<file path="src/rtl/elevator_input_conditioner.sv">
// Input conditioning for the 3-floor elevator controller. Raw pins are synchronised and
// debounced, then turned into press pulses, an encoded floor position and a sticky sensor fault.
module elevator_input_conditioner #(
  parameter int DEB_W       = 16,
  parameter int DEB_CYCLES  = 50000,
  parameter int CONF_W      = 16,
  parameter int CONF_CYCLES = 50000
) (
  input  logic       clk,
  input  logic       reset,
  input  logic       p1_raw,
  input  logic       p2_raw,
  input  logic       p3_raw,
  input  logic       f1_raw,
  input  logic       f2_raw,
  input  logic       f3_raw,
  input  logic       s_raw,
  output logic       p1,
  output logic       p2,
  output logic       p3,
  output logic       f1,
  output logic       f2,
  output logic       f3,
  output logic       s,
  output logic       p1_pulse,
  output logic       p2_pulse,
  output logic       p3_pulse,
  output logic [1:0] f_code,
  output logic       f_valid,
  output logic       sensor_fault
);

  localparam int N = 7;
  localparam logic [DEB_W-1:0]  DEB_LAST = DEB_W'(DEB_CYCLES - 1);
  localparam logic [CONF_W-1:0] CONF_MAX = CONF_W'(CONF_CYCLES);

  // Channel order: bits 2:0 buttons, 5:3 floor sensors, 6 stop.
  logic [N-1:0] raw;
  logic [N-1:0] sync1_reg;
  logic [N-1:0] sync2_reg;
  logic [N-1:0] level;

  assign raw = {s_raw, f3_raw, f2_raw, f1_raw, p3_raw, p2_raw, p1_raw};

  always_ff @(posedge clk or posedge reset) begin
    if (reset) begin
      sync1_reg <= '0;
      sync2_reg <= '0;
    end else begin
      sync1_reg <= raw;
      sync2_reg <= sync1_reg;
    end
  end

  generate
    for (genvar gi = 0; gi < N; gi++) begin : g_deb
      logic [DEB_W-1:0] cnt_reg;
      logic             level_reg;

      // Any sample matching the current level restarts the stability window.
      always_ff @(posedge clk or posedge reset) begin
        if (reset) begin
          cnt_reg   <= '0;
          level_reg <= 1'b0;
        end else if (sync2_reg[gi] == level_reg) begin
          cnt_reg <= '0;
        end else if (cnt_reg == DEB_LAST) begin
          level_reg <= sync2_reg[gi];
          cnt_reg   <= '0;
        end else begin
          cnt_reg <= cnt_reg + DEB_W'(1);
        end
      end

      assign level[gi] = level_reg;
    end
  endgenerate

  assign {s, f3, f2, f1, p3, p2, p1} = level;

  logic [2:0] press_d_reg;

  always_ff @(posedge clk or posedge reset) begin
    if (reset) press_d_reg <= '0;
    else       press_d_reg <= level[2:0];
  end

  assign {p3_pulse, p2_pulse, p1_pulse} = level[2:0] & ~press_d_reg;

  logic [2:0] floors;
  logic       conflict;

  assign floors   = level[5:3];
  assign conflict = (floors[0] & floors[1]) | (floors[0] & floors[2]) | (floors[1] & floors[2]);

  always_comb begin
    f_code  = 2'b00;
    f_valid = 1'b0;
    case (floors)
      3'b001: begin f_code = 2'b01; f_valid = 1'b1; end
      3'b010: begin f_code = 2'b10; f_valid = 1'b1; end
      3'b100: begin f_code = 2'b11; f_valid = 1'b1; end
      default: ;
    endcase
  end

  logic [CONF_W-1:0] conf_cnt_reg;
  logic              fault_reg;

  // Fault latches on the edge where the conflict count reaches CONF_CYCLES.
  always_ff @(posedge clk or posedge reset) begin
    if (reset) begin
      conf_cnt_reg <= '0;
      fault_reg    <= 1'b0;
    end else if (conflict) begin
      if (conf_cnt_reg != CONF_MAX) conf_cnt_reg <= conf_cnt_reg + CONF_W'(1);
      if (conf_cnt_reg >= CONF_MAX - CONF_W'(1)) fault_reg <= 1'b1;
    end else begin
      conf_cnt_reg <= '0;
    end
  end

  assign sensor_fault = fault_reg;

endmodule

</file>
<file path="config.mk">
export PLATFORM = ihp-sg13g2
export DESIGN_NAME = elevator_input_conditioner
export DESIGN_NICKNAME = d
export VERILOG_FILES = /design/src/rtl/elevator_input_conditioner.sv
export SDC_FILE = /design/constraint.sdc
export NUM_CORES = 1
export LEC_CHECK = 0
export BUFFER_PORTS_ARGS = -buffer_cell sg13g2_buf_1
export CORE_UTILIZATION = 60
export CTS_BUF_LIST = sg13g2_buf_8
export CTS_CLUSTER_SIZE = 6
export DETAILED_ROUTE_END_ITERATION = 10
export GPL_TIMING_DRIVEN = 0
export HOLD_SLACK_MARGIN = 0.03
export PLACE_DENSITY_LB_ADDON = 0.15
export SYNTH_ARGS = -nofsm -noshare
export SYNTH_HDL_FRONTEND = slang
export SYNTH_SLANG_ARGS = --single-unit
</file>
<file path="constraint.sdc">
create_clock -name clk -period 9.4 [get_ports clk]
set_input_delay 1.88 -clock clk [delete_from_list [all_inputs] [get_ports clk]]
set_output_delay 1.88 -clock clk [all_outputs]
set_load 0.005 [all_outputs]
</file>
==> Word-level counts from Yosys, hierarchy flattened <==
Index checks and enable logic that the tools add are counted.
{ "totals": {"regBits": 153, "word_cells": 88} }
{ "classes": {"n_addsub": 8, "magnitude_cmp": 1, "n_eq_ne": 19, "n_mux": 18, "bitwise_logic": 14, "reduce_logical": 9} }
{ "op_table": {"columns": ["op", "n"], "rows": [
  ["$mux 16", 16],
  ["$add 16x1->16 const B", 8],
  ["$eq 16x16->1 const B", 7],
  ["$ge 16x16->1 const B", 1],
  ["$ne 16x16->1 const B", 1],
  ["$reduce_and 2->1", 8],
  ["$eq 1x1->1", 7],
  ["$not 1->1", 7],
  ["$pmux 2 s3", 1],
  ["$and 1x1->1", 3],
  ["$and 3x3->3", 1],
  ["$eq 3x1->1 const B", 1],
  ["$eq 3x2->1 const B", 1],
  ["$eq 3x3->1 const B", 1],
  ["$not 3->3", 1],
  ["$reduce_or 3->1", 1],
  ["$ne 2x1->1 const B", 1],
  ["$or 1x1->1", 2],
  ["$mux 1", 1]
]} }

==> Depth between registers and ports, before layout <==
Gate-level depths: netlist of run 1.
{ "depth": {"word_depth": 4, "mapped_depth": 7, "ltp_nobuf": 4} }

==> Least setup slack after synthesis of run 1 <==
No wires, ideal clock.
{ "synth_path": {"path_kind": "reg-to-output", "from": "register g_deb[5].level_reg (netlist: f3)", "to": "output f_valid", "arrival_ps": 535, "required_time_ps": 7520, "path_slack_ps": 6985, "path_stages_with_launch": 5, "n_path_buf": 1, "path_cell_list": "dfrbpq_1 buf_2 xnor2_1 nor2_1 a21o_1"} }
{ "synth_between": {"elab_chain_cells": 3, "word_cells_on_any_way": 5, "classes_between": "eq/ne: 3; mux: 1; reduce/logical: 1"} }
{ "synth_lines": {"columns": ["item", "line_no", "text"], "rows": [
  ["start: declaration", "58", "logic level_reg;"],
  ["start signal: assignment", "68", "level_reg <= sync2_reg[gi];"],
  ["$eq 3x3->1, or another cell as far along", "99", "case (floors)"],
  ["$reduce_or 3->1 (no line) (*)", null, null],
  ["$mux 1 (*)", "99", null],
  ["end: declaration", "29", "output logic f_valid,"]
]} }
Mark *: on every way between the ends. The rest lies on a longest branch, timed or not.

==> Worst setup path in the final report of run 1 <==
Same ends and word-level chain as after synthesis.

==> results of run 1 <==
## stage by stage
| stage | power (uW) | setup WS [ps] |
|---|---|---|
| global route | 1551 | 6489 |
| detailed placement | 934.6 | 6318 |
| finish | 1508 | 6576 |
| floorplan | 929.7 | 4706 |
| CTS | 1517 | 6554 |
| global placement | 937.8 | 3784 |
## worst reg2reg max path: cells and delay by family (launching register included)
| kind | cells | stage delay, ps |
|---|---|---|
| buf+inv | 4 | 460 |
| simple gates | 3 | 370 |
| flops | 1 | 180 |
| compound gates | 1 | 100 |
## where the power goes
group,internal (uW),switching (uW)
Clock,383,198
Combinational,12.0,18.8
Sequential,891,5.36
## kinds of logic (layout without fill, tap and decap cells)
logic type / after synthesis / count (layout) / synth area share (%)
compound gates: 44 / 44 / 3.077
buf+inv: 91 / 204 / 6.232
mux: 12 / 12 / 1.558
xor+xnor: 108 / 108 / 11.22
simple gates: 369 / 369 / 24.28
flops: 153 / 153 / 53.64
## worst paths after layout
| path | from | to | slack [ps] | depth (start not counted) |
|---|---|---|---|---|
| setup / recovery | f3$_DFFE_PP0P_ | f_valid | 6580 | 5 |
| hold / removal | sync1_reg[3]$_DFF_PP0_ | sync2_reg[3]$_DFF_PP0_ | 190 | 0 |
| setup reg to reg | g_deb[0].cnt_reg[0]$_DFF_PP0_ | g_deb[0].cnt_reg[14]$_DFF_PP0_ | 8180 | 8 |
| hold reg to reg | sync1_reg[3]$_DFF_PP0_ | sync2_reg[3]$_DFF_PP0_ | 190 | 0 |
| max in group asynchronous | reset | g_deb[2].cnt_reg[2]$_DFF_PP0_ | 6660 | 6 |
| min in group asynchronous | reset | conf_cnt_reg[6]$_DFFE_PP0P_ | 2070 | 4 |
## metal layers
| metal | vias up | share of wire [%] | track usage [%] |
|---|---|---|---|
| Metal5 | - | 0.11 | 0 |
| Metal4 | 2 | 1.9 | 0.05043 |
| Metal3 | 88 | 39 | 10.69 |
| Metal2 | 2435 | 59 | 19.98 |
| Metal1 | 2948 | - | - |
## layout by cell type (no fill, tap or decap), drive strengths merged
cell / instances
or3: 9
or4: 12
nand3: 30
nor2b: 7
dfrbpq: 153
buf: 167
a21o: 4
o21ai: 21
and4: 10
nand2b: 6
nand4: 42
mux2: 12
and3: 2
inv: 37
nor2: 133
a21oi: 19
nor4: 32
nor3: 16
and2: 13
xor2: 37
or2: 11
xnor2: 71
nand2: 46
## area by class of cell
cell class	count	area [sq um]
clock buffers	49	1156
fillers	1029	7425
flip-flops and latches	153	7495
plain buffers	61	707.6
repair buffers	57	413.7
multi-input cells	533	5608
clock inverters	7	38.10
inverters	30	163.3
==> metrics, run 1 <==
critical path arrival 940 ps; Max H-tree Level 5; max capacitance violation total 0; final setup TNS 0 ps; Leakage 0.5629 uW; worst hold path class flop to flop; DRC violations left 0; final antenna-violating net count 0; vias in the first global route 5424; CP Launch Type flop; detailed-route via count 5473; DRT Metal2 WL 11.09 mm; fin cells 890; PostCTS Resize Cnt 0; Layout Utilization 67.73%; CTS tree done; WL final 18.89 mm; DR WL/cell 21.22 um; Max Fclk 354.1 MHz; worst hold slack 191.6 ps; Post-synth top cells 153 x dfrbpq_1, 133 x nor2_1, 71 x xnor2_1; fin. max-slew vios 0; number of DRC markers in iteration 0 308; outcome complete, but fails checks; PortBufs 22; final RePlAce weighted congestion 0.4539; final net count 894; RSZ-0062 raised after global routing false; Reg clk slew, reported paths 20 ps; Yosys top cell area share 53.64%; Setup CP Type flop to output pin; CTS Buf Count 49; crit-path max FO 6; Metal4 WL 351 um; Die ar. 0.03520 sq mm; Core ar. 0.02301 sq mm; total track usage 7.410%; Tapcell Cnt 0; CP peak stage delay 180 ps; Metal3 wire len 7.426 mm; syn avg cell area 17.99 sq um; DR pass1 iterations 4; Post-Syn Nets 786; count leader, synth dfrbpq_1; initial antenna violation count 0; Worst setup EP type output pin; ant diodes 0; post-CTS setup repair buffer count 0; CP bufs+invs 2; Longest Clk Path Bufs 3; mapped cell area 0.01397 sq mm; share of layout cells above drive strength 1 11.46%; Area Overhead vs Synth 11.50%; max FFs per register 112; CTS root buf buf_8; Inst Count DP 834; clock latency on the worst-skew pair 300 ps; area leader, netlist dfrbpq_1; slew margin rel. 90.30%; Peak VDD IR 1.236 mV; failing checks fanout limit; max-fanout violation count 1; CTS Sinks 153; Synth Register Bits 153; site row count 40; final instance area 0.01558 sq mm; Least-Margin Pin Slew 243.3 ps; Cell Chain, Critical Path buf_2 > xnor2_1 > nor2_1 > a21o_1 > buf_1; # IOs 23; Slowest cell on crit path dfrbpq_1; Initial Util 60.74%; global-route wire length before repair 32.13 mm; register area share after synthesis 53.64%; Yosys warning count 1; vias per inst 6.149; hpwl dp 13.40 mm; Hold Vio Cnt, Final 0; CP delay by family, top buffers and inverters; Worst Clk Skew 5.706 ps; minimum clock period 2824 ps; Area contributors post-synth dfrbpq_1 54%, xnor2_1 7.4%, nor2_1 6.9%, xor2_1 3.8%, nand4_1 3.3%; Final setup viols 0; Mapped Cells 777; DIE WIDTH 187.6 um; Synth Flop Type dfrbpq_1; CTS Hold Buffers Added 0; Congestion Overflow GR 0; Distinct cells, synth 30; Placed Area 0.01439 sq mm; Die Height 187.6 um; largest net degree at the start of global routing 17; Crit path required time 7520 ps; Final Cycle Share 30.05%; power per cell area 96.80 mW/mm^2
Note: power is estimated with default switching activity, not from simulation.
==> inputs of run 2 (changes only) <==
CORE_UTILIZATION = 56   (was 60)
clock period = 2.5 ns   (was 9.4 ns; I/O delays follow)
==> run 2 against run 1 <==
Against the previous run:
- the flow still finishes with violations (fanout limit)
- hold slack got worse by 1.1 ps
- register-to-register slack worse by 6900 ps
- sequential power rose to 3.8 times the previous value
- non-clock buffer count fell by 1
- first-iteration DRC count grew 9.7%
- total power grew to 3.8 times the previous value
- combinational power grew to 3.8 times the previous value
- critical path depth unchanged
- setup slack got worse by 5500 ps
- cell count is 0.11% lower
- flip-flop and latch count unchanged
==> metrics, run 2 (same netlist as run 1, synthesis figures left out) <==
outcome complete, but fails checks; failing checks fanout limit; Core ar. 0.02440 sq mm (+6.1%); CTS Sinks 153 (unchanged); Initial Util 57.27% (-3.5 points); Reg clk slew, reported paths 20 ps (about the same); largest net degree at the start of global routing 17 (unchanged); initial antenna violation count 0 (unchanged); Max Fclk 694.4 MHz; # IOs 23 (unchanged); Metal3 wire len 7.945 mm (+7.0%); most frequent cells in the layout 153 x dfrbpq_1, 133 x nor2_1, 75 x buf_1; CTS root buf buf_8; CTS tree done; final RePlAce weighted congestion 0.4546 (+0.15%); Final WS setup 1060 ps (-5516 ps); WL final 19.78 mm (+4.7%); ant diodes 0 (unchanged); Setup CP Type flop to output pin; hpwl dp 13.90 mm (+3.7%); Worst setup EP type output pin; commonest non-fill, non-tap cell in the layout dfrbpq_1; share of layout cells above drive strength 1 11.59% (+0.13 points); DR WL/cell 22.24 um (+4.8%); post-CTS setup repair buffer count 0 (unchanged); DRT Metal2 WL 11.46 mm (+3.4%); worst hold slack 190.6 ps (-1.070 ps); fin. max-slew vios 0 (unchanged); total track usage 7.462% (+0.052 points); final net count 893 (-0.11%); Metal4 WL 365 um (+4.0%); site row count 41 (+2.5%); vias per inst 6.264 (+1.9%); number of DRC markers in iteration 0 338 (+9.7%); Placed Area 0.01438 sq mm (about the same); DR pass1 iterations 4 (unchanged); Tapcell Cnt 0 (unchanged); PostCTS Resize Cnt 0 (unchanged); Peak VDD IR 10.37 mV (+740%); multi-input gate area in the final layout 0.005608 sq mm (unchanged); Longest Clk Path Bufs 3 (unchanged); max capacitance violation total 0 (unchanged); max FFs per register 112 (unchanged); Layout Utilization 63.84% (-3.9 points); CP Launch Type flop; slew margin rel. 90.32% (about the same); Leakage 0.6368 uW (+13%); register area 0.007495 sq mm (unchanged); worst hold path class flop to flop; final antenna-violating net count 0 (unchanged); DIE WIDTH 193.0 um (+2.9%); Area Overhead vs Synth 11.46% (about the same); vias in the first global route 5733 (+5.7%); Final setup viols 0 (unchanged); PortBufs 22 (unchanged); clock latency on the worst-skew pair 310 ps (about the same); dpl ws 961.3 ps (-5357 ps); CTS Hold Buffers Added 0 (unchanged); Least-Margin Pin Slew 242.8 ps (-0.5102 ps); minimum clock period 1440 ps; Max H-tree Level 5 (unchanged); crit-path max FO 6 (unchanged); CTS Buf Count 49 (unchanged); Crit path required time 2000 ps (-5520 ps); DRC violations left 0 (unchanged); max-fanout violation count 1 (unchanged); fillers 1206 (+17%); final instance area 0.01558 sq mm (about the same); Die ar. 0.03724 sq mm (+5.8%); critical path arrival 940 ps (about the same); power per cell area 364.7 mW/mm^2 (+280%); RSZ-0062 raised after global routing false; Hold Vio Cnt, Final 0 (unchanged); Worst Clk Skew 7.555 ps (+1.849 ps); Final Cycle Share 57.60%; detailed-route via count 5569 (+1.8%); global-route wire length before repair 33.27 mm (+3.6%); Congestion Overflow GR 0 (unchanged); Die Height 193.0 um (+2.9%)
==> run 2: layout make-up <==
type	count	area share, %
plain buffers	61	4.543
clock inverters	7	0.2446
flip-flops and latches	153	48.12
repair buffers	56	2.609
inverters	30	1.060
multi-input cells	533	36.00
clock buffers	49	7.420
==> run 2: power by group <==
part | switching [uW] | internal (uW)
clock | 752 | 1440
combinational | 71.8 | 45.1
sequential | 20.4 | 3350
==> run 2: routing by layer <==
layer   vias to the layer above  share of wire [%]  GRT usage (%)
Metal5                        -              0.020              0
Metal2                     2541                 58          19.90
Metal3                       82                 40          10.82
Metal1                     2944                  -              -
Metal4                        2                1.8        0.09590
==> run 2: path summary, 6_finish.rpt <==
path	start	depth (start not counted)	slack [ps]	to
max in group asynchronous	reset	5	1320	g_deb[2].cnt_reg[1]$_DFF_PP0_
worst min register to register	sync1_reg[4]$_DFF_PP0_	0	190	sync2_reg[4]$_DFF_PP0_
worst max-delay path	f3$_DFFE_PP0P_	5	1060	f_valid
worst max register to register	g_deb[0].cnt_reg[0]$_DFF_PP0_	7	1280	p1$_DFFE_PP0P_
min in group asynchronous	reset	3	600	s$_DFFE_PP0P_
worst min-delay path	sync1_reg[4]$_DFF_PP0_	0	190	sync2_reg[4]$_DFF_PP0_
==> run 2: critical path, cell delays in order, from the launching register on <==
cell      delay (ps)
dfrbpq_1         180
buf_2            120
xnor2_1          110
nor2_1            50
a21o_1           110
buf_1             70
==> run 2: stage by stage <==
step | std cells | setup TNS, ps | power (uW)
after floorplan | 777 | 0 | 3481
after detailed placement | 833 | 0 | 3514
final | 889 | 0 | 5680
after global routing | 889 | 0 | 5836
after global placement | 799 | -6343 | 3508
after CTS | 889 | 0 | 5708
